<file path="src/rtl/grant_index_encoder_pkg.sv">
// Shared types and sizes for the grant index encoder slice.
// Optional one-hot checking is enabled with macro ONEHOT_CHECK_EN.
`default_nettype none

package grant_pkg;

  localparam int N_CELLS = 36;
  localparam int IDX_W   = $clog2(N_CELLS);
  localparam int CNT_W   = 8;

  typedef logic [N_CELLS-1:0] grant_t;
  typedef logic [IDX_W-1:0]   idx_t;

  typedef enum logic {
    EMPTY = 1'b0,
    FULL  = 1'b1
  } oreg_state_t;

endpackage

`default_nettype wire

</file>
<file path="src/rtl/grant_index_encoder_if.sv">
// Grant-in / index-out handshake bundle for grant_index_encoder.
// err_cnt and idx_err read as zero unless ONEHOT_CHECK_EN is defined.
`default_nettype none

interface grant_index_encoder_if;
  import grant_pkg::*;

  logic               g_valid;
  logic               g_ready;
  grant_t             g;
  logic               idx_valid;
  logic               idx_ready;
  idx_t               idx;
  logic               idx_none;
  logic               idx_err;
  logic [CNT_W-1:0]   err_cnt;

  modport slave (
    input  g_valid, g, idx_ready,
    output g_ready, idx_valid, idx, idx_none, idx_err, err_cnt
  );

  modport master (
    output g_valid, g, idx_ready,
    input  g_ready, idx_valid, idx, idx_none, idx_err, err_cnt
  );

endinterface

`default_nettype wire

</file>
<file path="src/rtl/grant_index_encoder_onehot_enc.sv">
// Combinational grant-vector to index encoder (OR of set-bit indices).
// The multi-hot flag exists only when ONEHOT_CHECK_EN is defined.
`default_nettype none

module onehot_enc
  import grant_pkg::*;
(
  input  grant_t i_g,
  output idx_t   o_idx,
  output logic   o_none
`ifdef ONEHOT_CHECK_EN
  ,
  output logic   o_multi
`endif
);

  idx_t w_idx;

  // OR-ing indices gives the exact position for one-hot input with no priority chain.
  always_comb begin
    w_idx = '0;
    for (int i = 0; i < N_CELLS; i++) begin
      if (i_g[i]) begin
        w_idx = w_idx | idx_t'(i);
      end
    end
  end

  assign o_idx  = w_idx;
  assign o_none = ~|i_g;

`ifdef ONEHOT_CHECK_EN
  // Clearing the lowest set bit leaves something only if more than one bit was set.
  assign o_multi = |(i_g & (i_g - grant_t'(1)));
`endif

endmodule

`default_nettype wire

</file>
<file path="src/rtl/grant_index_encoder.sv">
// Registers the encoded grant index behind a one-deep valid/ready output stage.
// Macro ONEHOT_CHECK_EN adds multi-hot flagging and a saturating error counter.
`default_nettype none

module grant_index_encoder
  import grant_pkg::*;
(
  input  logic                  clk,
  input  logic                  rst_n,
  grant_index_encoder_if.slave  bus
);

  oreg_state_t r_state;
  oreg_state_t w_state_nxt;
  idx_t        r_idx;
  logic        r_none;
  idx_t        w_idx;
  logic        w_none;
  logic        w_capture;

  assign bus.g_ready = (r_state == EMPTY) | bus.idx_ready;
  assign w_capture   = bus.g_valid & bus.g_ready;

`ifdef ONEHOT_CHECK_EN
  logic w_multi;

  onehot_enc u_enc (
    .i_g     (bus.g),
    .o_idx   (w_idx),
    .o_none  (w_none),
    .o_multi (w_multi)
  );
`else
  onehot_enc u_enc (
    .i_g    (bus.g),
    .o_idx  (w_idx),
    .o_none (w_none)
  );
`endif

  always_comb begin
    w_state_nxt = r_state;
    case (r_state)
      EMPTY: if (bus.g_valid) w_state_nxt = FULL;
      FULL:  if (bus.idx_ready && !bus.g_valid) w_state_nxt = EMPTY;
    endcase
  end

  always_ff @(posedge clk or negedge rst_n) begin
    if (!rst_n) begin
      r_state <= EMPTY;
      r_idx   <= '0;
      r_none  <= 1'b0;
    end else begin
      r_state <= w_state_nxt;
      if (w_capture) begin
        r_idx  <= w_idx;
        r_none <= w_none;
      end
    end
  end

  assign bus.idx_valid = (r_state == FULL);
  assign bus.idx       = r_idx;
  assign bus.idx_none  = r_none;

`ifdef ONEHOT_CHECK_EN
  logic             r_err;
  logic [CNT_W-1:0] r_cnt;

  always_ff @(posedge clk or negedge rst_n) begin
    if (!rst_n) begin
      r_err <= 1'b0;
      r_cnt <= '0;
    end else if (w_capture) begin
      r_err <= w_multi;
      if (w_multi && (r_cnt != {CNT_W{1'b1}})) begin
        r_cnt <= r_cnt + CNT_W'(1);
      end
    end
  end

  assign bus.idx_err = r_err;
  assign bus.err_cnt = r_cnt;
`else
  assign bus.idx_err = 1'b0;
  assign bus.err_cnt = '0;
`endif

endmodule

`default_nettype wire

</file>
<file path="src/flat_wrapper.sv">
// flat-port wrapper written by rule: the top's interface ports become plain ports
module grant_index_encoder_flat import grant_pkg::*;
  (clk, rst_n, bus_g_valid, bus_g, bus_idx_ready, bus_g_ready, bus_idx_valid, bus_idx, bus_idx_none, bus_idx_err, bus_err_cnt);
  grant_index_encoder_if bus_i ();
  input  logic clk;
  input  logic rst_n;
  input wire logic [$bits(bus_i.g_valid)-1:0] bus_g_valid;
  input wire logic [$bits(bus_i.g)-1:0] bus_g;
  input wire logic [$bits(bus_i.idx_ready)-1:0] bus_idx_ready;
  output wire logic [$bits(bus_i.g_ready)-1:0] bus_g_ready;
  output wire logic [$bits(bus_i.idx_valid)-1:0] bus_idx_valid;
  output wire logic [$bits(bus_i.idx)-1:0] bus_idx;
  output wire logic [$bits(bus_i.idx_none)-1:0] bus_idx_none;
  output wire logic [$bits(bus_i.idx_err)-1:0] bus_idx_err;
  output wire logic [$bits(bus_i.err_cnt)-1:0] bus_err_cnt;
  assign bus_i.g_valid = bus_g_valid;
  assign bus_i.g = bus_g;
  assign bus_i.idx_ready = bus_idx_ready;
  assign bus_g_ready = bus_i.g_ready;
  assign bus_idx_valid = bus_i.idx_valid;
  assign bus_idx = bus_i.idx;
  assign bus_idx_none = bus_i.idx_none;
  assign bus_idx_err = bus_i.idx_err;
  assign bus_err_cnt = bus_i.err_cnt;
  grant_index_encoder u_core (.clk(clk), .rst_n(rst_n), .bus(bus_i));
endmodule
</file>
<file path="config.mk">
export PLATFORM = ihp-sg13g2
export DESIGN_NAME = grant_index_encoder_flat
export DESIGN_NICKNAME = d
export VERILOG_FILES = /design/src/rtl/grant_index_encoder_pkg.sv /design/src/rtl/grant_index_encoder_if.sv /design/src/rtl/grant_index_encoder_onehot_enc.sv /design/src/rtl/grant_index_encoder.sv /design/src/flat_wrapper.sv
export SDC_FILE = /design/constraint.sdc
export NUM_CORES = 1
export LEC_CHECK = 0
export BUFFER_PORTS_ARGS = -buffer_cell sg13g2_buf_2
export CELL_PAD_IN_SITES_DETAIL_PLACEMENT = 0
export CELL_PAD_IN_SITES_GLOBAL_PLACEMENT = 1
export CORE_UTILIZATION = 24
export CTS_CLUSTER_DIAMETER = 30
export CTS_CLUSTER_SIZE = 5
export DETAILED_ROUTE_END_ITERATION = 7
export PLACE_DENSITY_LB_ADDON = 0.1
export SLEW_MARGIN = 15
export SYNTH_ARGS = -nofsm -noshare
export SYNTH_HDL_FRONTEND = slang
export SYNTH_SLANG_ARGS = --single-unit
</file>
<file path="constraint.sdc">
create_clock -name clk -period 0.8 [get_ports clk]
set_clock_uncertainty 0.1 [all_clocks]
set_input_delay 0.12 -clock clk [delete_from_list [all_inputs] [get_ports clk]]
set_output_delay 0.12 -clock clk [all_outputs]
set_load 0.01 [all_outputs]
</file>
==> results of run 1 <==
## cells by family after synthesis
| logic type | count (synthesis) | synth area share |
|---|---|---|
| other | 1 | 0.00726 |
| AND/OR/NAND/NOR | 37 | 0.437 |
| multiplexers | 1 | 0.0181 |
| buffers and inverters | 12 | 0.0853 |
| AO/OA/AOI/OAI | 6 | 0.0599 |
| flip-flops | 8 | 0.392 |
## layer usage
layer | global-route usage | vias to the layer above | share of wire
Metal1 | - | 403 | -
Metal2 | 0.120 | 310 | 0.53
Metal3 | 0.0858 | 2 | 0.47
Metal4 | 0 | 0 | 0.0017
Metal5 | 0 | - | 0
## sequential cells by signal, summed over array words and instances, names as in the netlist
name                  count
u_core.bus.idx            6
u_core.bus.idx_none       1
u_core.bus.idx_valid      1
## through the flow
step           area, µm²  total power, mW   util  std cells
6_report            1870            0.933  0.483        150
5_1_grt             1870            0.979  0.483        150
4_1_cts             1730            0.912  0.449        148
3_5_place_dp        1680            0.739  0.435        143
3_3_place_gp        1680            0.736  0.435        143
2_1_floorplan       1090            0.607      -         73
## what timing repair did
| action | CTS | global route |
|---|---|---|
| setup endpoints to repair | 5 | 8 |
| setup buffers | 1 | 3 |
| pin swaps | 0 | 11 |
| resized for setup | 2 | 12 |
## report_power, final
group | switching [mW] | internal, mW | total [mW]
Sequential | 0.00704 | 0.535 | 0.542
Clock | 0.0837 | 0.0880 | 0.172
Combinational | 0.0976 | 0.122 | 0.220
## cell usage after synthesis, drive strengths merged
cell type | n | share of area
nand2b | 2 | 0.018
nand3 | 3 | 0.027
and2 | 1 | 0.0091
nor3 | 4 | 0.036
a21o | 1 | 0.013
tielo | 1 | 0.0073
nand4 | 3 | 0.033
dfrbpq | 8 | 0.39
nor4 | 15 | 0.24
inv | 2 | 0.011
a22oi | 1 | 0.011
mux2 | 1 | 0.018
o21ai | 3 | 0.027
nand2 | 5 | 0.036
nor2 | 2 | 0.015
buf | 10 | 0.074
a21oi | 1 | 0.0091
or4 | 1 | 0.015
nor2b | 1 | 0.0091
## layout make-up
type / instances / area [µm²] / area share
Sequential cell: 8 / 394 / 0.211
Multi-Input combinational cell: 44 / 586 / 0.314
Inverter: 2 / 10.9 / 0.00584
Timing Repair Buffer: 83 / 775 / 0.415
Tie cell: 9 / 65.3 / 0.0350
Clock buffer: 4 / 34.5 / 0.0185
## worst max path at each step
stage	cells after the start	endpoint	slack (ps)
2_1_floorplan	4	u_core.bus.idx_none	-60
3_3_place_gp	5	u_core.bus.idx_none	-190
3_5_place_dp	5	u_core.bus.idx_none	-200
4_1_cts	4	u_core.bus.idx_none	-60
5_1_grt	4	u_core.bus.idx_none	-100
6_report	5	u_core.bus.idx_none	-60
==> out/metrics.yaml, run 1 <==
wl_metal2_mm: 1.90
holdPathEnd: "u_core.bus.idx_valid"
reg2regPathDepth: 4
wl_per_cell_um: 24.0
wirelength_mm: 3.60
dp.final_hpwl_mm: 3.11
cp_max_fo: 2
path_clk_slew_ps: 50
slowest_stage: "nor4_2"
dr_total_vias: 715
critPathMostFrequentCell: "nor4_2"
final_nets: 191
clock-sinks: 8
route.detailed.drc: 0
drt-vias-per-instance: 4.77
post-place-ws_ps: -198
r2r_start: "u_core.bus.idx_valid"
slowest_delay_ps: 190
worstHoldPathType: "in2reg"
well_tap_count: 0
outcome: "complete, but fails checks"
finalSetupViolations: 4
violations: "setup timing"
h-tree-depth: 1
grt_max_degree: 9
area_delta_synth_final_pct: 86.6
r2r_end: "u_core.bus.idx_none"
clk_latency_ps: 150
fin_setup_tns_ps: -110
drv_cap: 0
vdd_ir_drop_max_uv: 2280
crit_chain: "buf_16, nor4_2, nand3_1, nor4_2, a21o_1"
ys_ff_latch: 8
grt_pass1_vias: 803
drv_slew: 0
dieArea_um2: 9910
metal3_length_mm: 1.69
num-fill-cells: 244
setup_slack_ps: -62.3
cts_buffers: 3
cp_data_arrival_time_ps: 800
final_common_cell: "buf_2"
end_kind: "register"
coreArea_um2: 3860
slew_headroom: 0.937
grt_remaining_overflow: 0
worstMarginPinSlew_ps: 159
p_leak_nw: 135
p_per_area_nw_per_um2: 500
finalHoldViolations: 0
grt_pass1_wl_mm: 5.18
max_freq_ghz: 1.16
cts_tree: "done"
netlist_area_um2: 1000
start_util: 0.259
ios: 58
holdCritStartpoint: "bus_g_valid"
postCtsHoldBufs: 0
dieWidth_um: 99.5
rsz0062_at_grt: "yes"
drt_iter0_markers: 45
die_height_um: 99.5
drive_gt1_frac: 0.480
syn_area_per_cell_um2: 15.4
critPathKind: "in2reg"
cpLargestDelayFamily: "simple AND/OR/NAND/NOR gates"
rows: 16
antenna_found_initial: 0
syn_inst: 65
ys_warn_count: 1
drv_fanout: 0
ant_nets: 0
place_congestion: 0.570
crit_required_ps: 740
whs_path_depth: 2
cp-startpoint: "bus_g[20]"
synth_cell_types: 21
critPathLaunchType: "primary input"
insertedDiodeCount: 0
clock_path_buffers: 2
io_buffer_count: 48
rrSetupSlack_ps: -50
cp.buffers_inverters: 1
ctsRootBufferMaster: "buf_2"
wl_metal4_um: 6
finalCritPeriodShare: 1.08
layout_common_cells: "50 x buf_2, 33 x buf_1, 11 x nor4_2"
min_period_ps: 862
ys_seq_area_frac: 0.392
first_pass_iters: 2
grt_use_total: 0.0506
finalHoldWorstSlack_ps: 41.3
Note: power is estimated with default switching activity, not from simulation.
==> inputs of run 2 (changes only) <==
--- a/config.mk
+++ b/config.mk
@@ -5,6 +5,7 @@
 export SDC_FILE = /design/constraint.sdc
 export NUM_CORES = 1
 export LEC_CHECK = 0
+export ABC_AREA = 1
 export BUFFER_PORTS_ARGS = -buffer_cell sg13g2_buf_2
 export CELL_PAD_IN_SITES_DETAIL_PLACEMENT = 0
 export CELL_PAD_IN_SITES_GLOBAL_PLACEMENT = 1
==> run 2 against run 1 <==
  * Critical endpoint unchanged
  * Largest power group unchanged
  * Critical path depth up 1
  * Combinational power down 22%
  * The run still ends with setup timing unresolved
  * Die area up 8.6%
  * Non-clock buffer count down 21
  * Sequential share of layout area up 1.9 points
  * Clock power about the same
  * Critical path type is now reg2reg
  * Setup slack better by 62 ps
  * Area after synthesis up 13%
==> out/metrics.yaml, run 2 <==
outcome: "complete, but fails checks"
netlist_area_um2: 1130  # +13%
min_period_ps: 801  # -61.6 ps
well_tap_count: 0  # unchanged
p_leak_nw: 170  # +25%
use_metal2: 0.114  # -0.00636
largest_register_ffs: 6  # unchanged
finalSetupViolations: 1  # -3
rows: 17  # +1
ys_ff_latch: 8  # unchanged
clock-sinks: 8  # unchanged
muxShareOfSynthArea: 0  # -0.0181
synth_common_cells: "30 x nor2_1, 16 x nand2_1, 9 x buf_1"
drv_cap: 0  # unchanged
worstHoldPathType: "in2reg"
wl_per_cell_um: 20.3  # -15%
use_metal4: 0  # unchanged
final_nets: 206  # +7.9%
synth_area_leader_cell: "dfrbpq_1"
cts_tree: "done"
ys.flop_type: "dfrbpq_1"
wirelength_mm: 3.35  # -7.0%
path_clk_slew_ps: 50  # about the same
critPathKind: "reg2reg"
p_per_area_nw_per_um2: 501  # +0.16%
finalHoldWorstSlack_ps: 39.2  # -2.10 ps
ctsRootBufferMaster: "buf_2"
cp_max_fo: 5  # +3
design_area_um2: 1710  # -8.3%
start_util: 0.259  # about the same
dieArea_um2: 10800  # +8.6%
drive_gt1_frac: 0.394  # -0.0861
ys_warn_count: 1  # unchanged
worstMarginPinSlew_ps: 126  # -32.3 ps
setup_slack_ps: -0.708  # +61.6 ps
fin_setup_tns_ps: -0.708  # +110 ps
syn_inst: 100  # +54%
h-tree-depth: 1  # unchanged
grt_remaining_overflow: 0  # unchanged
die_height_um: 104  # +4.2%
end_kind: "register"
finalHoldViolations: 0  # unchanged
route.detailed.drc: 0  # unchanged
insertedDiodeCount: 0  # unchanged
dr_total_vias: 701  # -2.0%
ios: 58  # unchanged
critPathLaunchType: "register"
synth_cell_types: 20  # -4.8%
synth.most_common_cell: "nor2_1"
dp.final_hpwl_mm: 3.02  # -2.8%
coreArea_um2: 4380  # +13%
antenna_found_initial: 0  # unchanged
dpl-instance-area_um2: 1650  # -1.7%
slew_headroom: 0.950  # +0.0129
netlist_top_cells_area: "dfrbpq_1 35%, nor2_1 19%, nand2_1 10%, buf_1 5.8%, nor2_2 3.8%"
yosys.area.top_type_share: 0.346  # -0.0464
drt-vias-per-instance: 4.25  # -11%
cp_data_arrival_time_ps: 740  # -60 ps
vdd_ir_drop_max_uv: 2640  # +16%
rsz0062_at_grt: "yes"
finalCritPeriodShare: 1.00  # -0.0770
syn_area_per_cell_um2: 11.3  # -26%
place_congestion: 0.533  # -6.5%
synth-simple-area-share: 0.514  # +0.0762
drv_fanout: 0  # unchanged
grt_util_metal3: 0.0710  # -0.0149
ant_nets: 0  # unchanged
crit_required_ps: 740  # about the same
clock_path_buffers: 2  # unchanged
synth_comb_area_leader: "simple AND/OR/NAND/NOR gates"
clk_latency_ps: 150  # about the same
max_freq_ghz: 1.25  # +7.7%
final_common_cell: "buf_2"
ys_seq_area_frac: 0.346  # -0.0464
grt_pass1_wl_mm: 5.16  # -0.41%
area_delta_synth_final_pct: 50.9
drt_iter0_markers: 20  # -56%
synthXorXnorAreaFrac: 0  # unchanged
first_pass_iters: 4  # +2
power_mw: 0.858  # -8.1%
grt_use_total: 0.0448  # -0.00573
synth_compound_area_frac: 0.0320  # -0.0279
grt_max_degree: 9  # unchanged
violations: "setup timing"
cts_buffers: 3  # unchanged
busiest_layer: "Metal2"
drv_slew: 0  # unchanged
dieWidth_um: 104  # +4.2%
post-route-util: 0.391  # -0.0924
layout_common_cells: "53 x buf_2, 30 x nor2_1, 16 x nand2_1"
grt_pass1_vias: 802  # -0.12%
io_buffer_count: 48  # unchanged
run 2: changes by cell type after synthesis, sizes merged, moves of 2 or more:
cell	change
or2	+2
nor2	+32
nand3b	+2
inv	+6
nor2b	+2
nand2b	+2
a21oi	+2
nand3	-2
o21ai	-2
nor4	-15
nand2	+14
run 2: through the flow:
stage	std cells	setup slack, ps
after floorplan	108	-19.8
after global placement	159	-82.6
after detailed placement	159	-61.7
after CTS	165	-6.16
after global routing	165	-52.2
final	165	-0.708
run 2: what timing repair did:
item,4_1_cts,5_1_grt
pin swaps,2,3
gates resized for setup,0,3
setup buffers,2,1
hold buffers,0,0
setup endpoints to repair,1,7
run 2: final cells by class:
| type | count | area, µm² |
|---|---|---|
| tie | 9 | 65.3 |
| multi-input combinational | 74 | 626 |
| sequential | 8 | 394 |
| fill | 310 | 2670 |
| clock buffer | 4 | 34.5 |
| inverter | 8 | 50.8 |
| timing repair buffer | 62 | 541 |
run 2: power breakdown:
| part | internal (mW) | switching [mW] |
|---|---|---|
| Sequential | 0.513 | 0.00315 |
| Clock | 0.0879 | 0.0813 |
| Combinational | 0.0891 | 0.0826 |
run 2: routing by layer:
metal / wire, µm / share of wire
Metal5: 0 / 0
Metal4: 4 / 0.0012
Metal3: 1430 / 0.43
Metal2: 1910 / 0.57
run 2: worst paths after layout:
path | start | endpoint | slack, ps | depth (start not counted)
worst min-delay path | bus_g_valid | u_core.bus.idx_valid | 40 | 3
min in group asynchronous | rst_n | u_core.bus.idx[2] | 120 | 1
worst min register to register | u_core.bus.idx[5] | u_core.bus.idx[5] | 190 | 2
worst max-delay path | u_core.bus.idx_valid | u_core.bus.idx_none | -0.7 | 6
worst max register to register | u_core.bus.idx_valid | u_core.bus.idx_none | -0.7 | 6
max in group asynchronous | rst_n | u_core.bus.idx[5] | 460 | 1
run 2: cells by family (layout without fill, tap and decap cells):
family	Yosys count	count (layout)
AND/OR/NAND/NOR	70	70
buffers and inverters	17	74
flip-flops	8	8
AO/OA/AOI/OAI	4	4
other	1	9
run 2: worst max-delay path: stages, from the launching register on:
cell,delay [ps]
dfrbpq_2,190
nand2_2,30
nand2_2,90
nor2_2,80
nor2b_1,110
nand2_1,50
nand2_1,30
==> inputs of run 3 (changes only) <==
--- a/config.mk
+++ b/config.mk
@@ -17,4 +17,5 @@
 export SLEW_MARGIN = 15
 export SYNTH_ARGS = -nofsm -noshare
 export SYNTH_HDL_FRONTEND = slang
+export SYNTH_HIERARCHICAL = 1
 export SYNTH_SLANG_ARGS = --single-unit
==> run 3 against run 2 <==
  * The run now ends clean
  * Global-route usage rose by 0.068 points
  * Critical path depth fell by 4
  * Count of clock-buffer cells in the layout fell by 1
  * Final cell count rose by 6.1%
  * Wire length rose by 2.2%
  * Setup slack improved by 41 ps
  * Largest power group unchanged
  * Highest routed layer unchanged
==> out/metrics.yaml, run 3 <==
layout_common_cells: "50 x buf_2, 25 x buf_1, 23 x nand2_1"
max_freq_ghz: 1.32  # +5.5%
cp_data_arrival_time_ps: 540  # -200 ps
ys_ff_latch: 8  # unchanged
slowest_stage: "dfrbpq_1"
setup_slack_ps: 40.7  # +41.4 ps
ys_warn_count: 5  # +4
route.detailed.drc: 0  # unchanged
fin_setup_tns_ps: 0  # +0.708 ps
ios: 58  # unchanged
sequentialPowerShare: 0.596  # -0.006
finalHoldViolations: 0  # unchanged
final_nets: 217  # +5.3%
crit_chain: "nand2_2, buf_2"
postCtsHoldBufs: 0  # unchanged
drv_fanout: 0  # unchanged
clock-sinks: 8  # unchanged
synth_area_leader_cell: "dfrbpq_1"
drt-vias-per-instance: 4.57  # +7.6%
dieWidth_um: 104  # -0.16%
io_buffer_count: 48  # unchanged
finalCritPeriodShare: 0.949  # -0.0518
p_leak_nw: 161  # -5.4%
crit_required_ps: 580  # -160 ps
worstMarginPinSlew_ps: 171  # +44.3 ps
syn_area_per_cell_um2: 11.4  # +0.53%
drive_gt1_frac: 0.394  # about the same
cp_max_fo: 4  # -1
drv_cap: 0  # unchanged
cts_tree: "done"
ys_seq_area_frac: 0.347  # +0.00167
synth_common_cells: "26 x nor2_1, 25 x nand2_1, 11 x nand3_1"
path_clk_slew_ps: 40  # about the same
coreArea_um2: 4380  # unchanged
grt_pass1_wl_mm: 5.31  # +3.1%
well_tap_count: 0  # unchanged
end_kind: "output pin"
first_pass_iters: 4  # unchanged
netlist_area_um2: 1130  # -0.48%
outcome: "finished, final reports clean"
yosys.area.top_type_share: 0.347  # +0.00167
grt_pass1_vias: 925  # +15%
start_util: 0.258  # -0.00124
place_congestion: 0.533  # about the same
rows: 17  # unchanged
h-tree-depth: 1  # unchanged
largest_register_ffs: 6  # unchanged
drt_iter0_markers: 32  # +60%
power.share.clock: 0.160  # -0.038
grt_use_total: 0.0455  # +0.000682
min_period_ps: 759  # -41.4 ps
clock_path_buffers: 2  # unchanged
rsz0062_at_grt: "yes"
ys.flop_type: "dfrbpq_1"
cp.buffers_inverters: 1  # +1
ctsRootBufferMaster: "buf_2"
post-place-ws_ps: -163  # -101 ps
die_height_um: 104  # -0.16%
worstHoldPathType: "in2reg"
antenna_found_initial: 0  # unchanged
slowest_delay_ps: 200  # about the same
netlist_top_cells_area: "dfrbpq_1 35%, nor2_1 17%, nand2_1 16%, nand3_1 8.8%, buf_1 5.8%"
vdd_ir_drop_max_uv: 751  # -72%
dr_total_vias: 800  # +14%
cts_buffers: 3  # unchanged
ant_nets: 0  # unchanged
finalSetupViolations: 0  # -1
wl_per_cell_um: 19.6  # -3.6%
dp.final_hpwl_mm: 3.06  # +1.2%
p_switching_mw: 0.205  # +23%
cpLargestDelayFamily: "flip-flops"
power_frac_comb: 0.243  # +0.043
critPathKind: "reg2out"
switching_share: 0.211  # +0.0157
insertedDiodeCount: 0  # unchanged
p_per_area_nw_per_um2: 526  # +4.9%
synth.most_common_cell: "nor2_1"
drv_slew: 0  # unchanged
p_int_mw: 0.770  # +12%
dieArea_um2: 10700  # -0.32%
wirelength_mm: 3.43  # +2.2%
clk_latency_ps: 150  # about the same
synth_cell_types: 16  # -20%
syn_inst: 99  # -1.0%
area_delta_synth_final_pct: 64.5
slew_headroom: 0.932  # -0.0177
grt_max_degree: 9  # unchanged
critPathLaunchType: "register"
final_common_cell: "buf_2"
grt_remaining_overflow: 0  # unchanged
-- run 3: cell count changes in the layout (fill, tap and decap cells not counted), sizes merged, moves of 2 or more --
cell and change:
nor4 +3, nor2 -5, nor3 -2, inv -5
buf +11, nand4 -2, nand2b -2, or2 -2
nand2 +9, nand3 +10, a21oi -3, nor2b -3
-- run 3: what timing repair did --
action,CTS,global route
endpoints found under the setup margin,1,5
setup buffers,0,3
gates resized for setup,0,12
pin swaps,1,8
-- run 3: power groups by stage --
stage                     sequential (mW)  combinational (mW)  clock (mW)
after floorplan                     0.596              0.0729           0
after CTS                           0.582               0.222       0.160
after detailed placement            0.588               0.221           0
after global routing                0.583               0.267       0.174
final                               0.582               0.237       0.156
after global placement              0.587               0.219           0
-- run 3: worst paths after layout --
kind	from	endpoint	slack [ps]	depth (start not counted)
max	u_core/bus.idx_valid	bus_g_ready	40	2
min	bus_g_valid	u_core/bus.idx_valid	70	2
max reg2reg	u_core/bus.idx_valid	u_core/bus.idx[5]	90	4
min reg2reg	u_core/bus.idx[5]	u_core/bus.idx[5]	190	2
max in group asynchronous	rst_n	u_core/bus.idx[1]	460	1
min in group asynchronous	rst_n	u_core/bus.idx[3]	120	1
-- run 3: area by class of cell --
cell class / count / area [µm²]
Clock buffer: 3 / 27.2
Fill cell: 311 / 2520
Inverter: 3 / 21.8
Multi-Input combinational cell: 78 / 682
Sequential cell: 8 / 392
Tie cell: 9 / 65.3
Timing Repair Buffer: 74 / 668
-- run 3: cell families (layout without fill, tap and decap cells) --
group                  after synthesis  in the layout  share of synthesized area
buffers and inverters               12             80                     0.0772
DFF                                  8              8                      0.347
other                                1              9                    0.00643
and+or+nand+nor                     78             78                      0.569
-- run 3: through the flow --
stage	power [mW]	utilization	hold WS (ps)	cells	instance area, µm²
floorplan	0.668	-	117	107	1190
global placement	0.806	0.395	177	169	1730
detailed placement	0.809	0.395	180	169	1730
CTS	0.964	0.401	73.8	172	1760
global route	1.02	0.424	69.6	175	1860
finish	0.976	0.424	70.9	175	1860
-- run 3: layer usage --
layer	routed length [µm]	global-route usage
Metal5	0	0
Metal4	2	0
Metal3	1600	0.0734
Metal2	1820	0.114
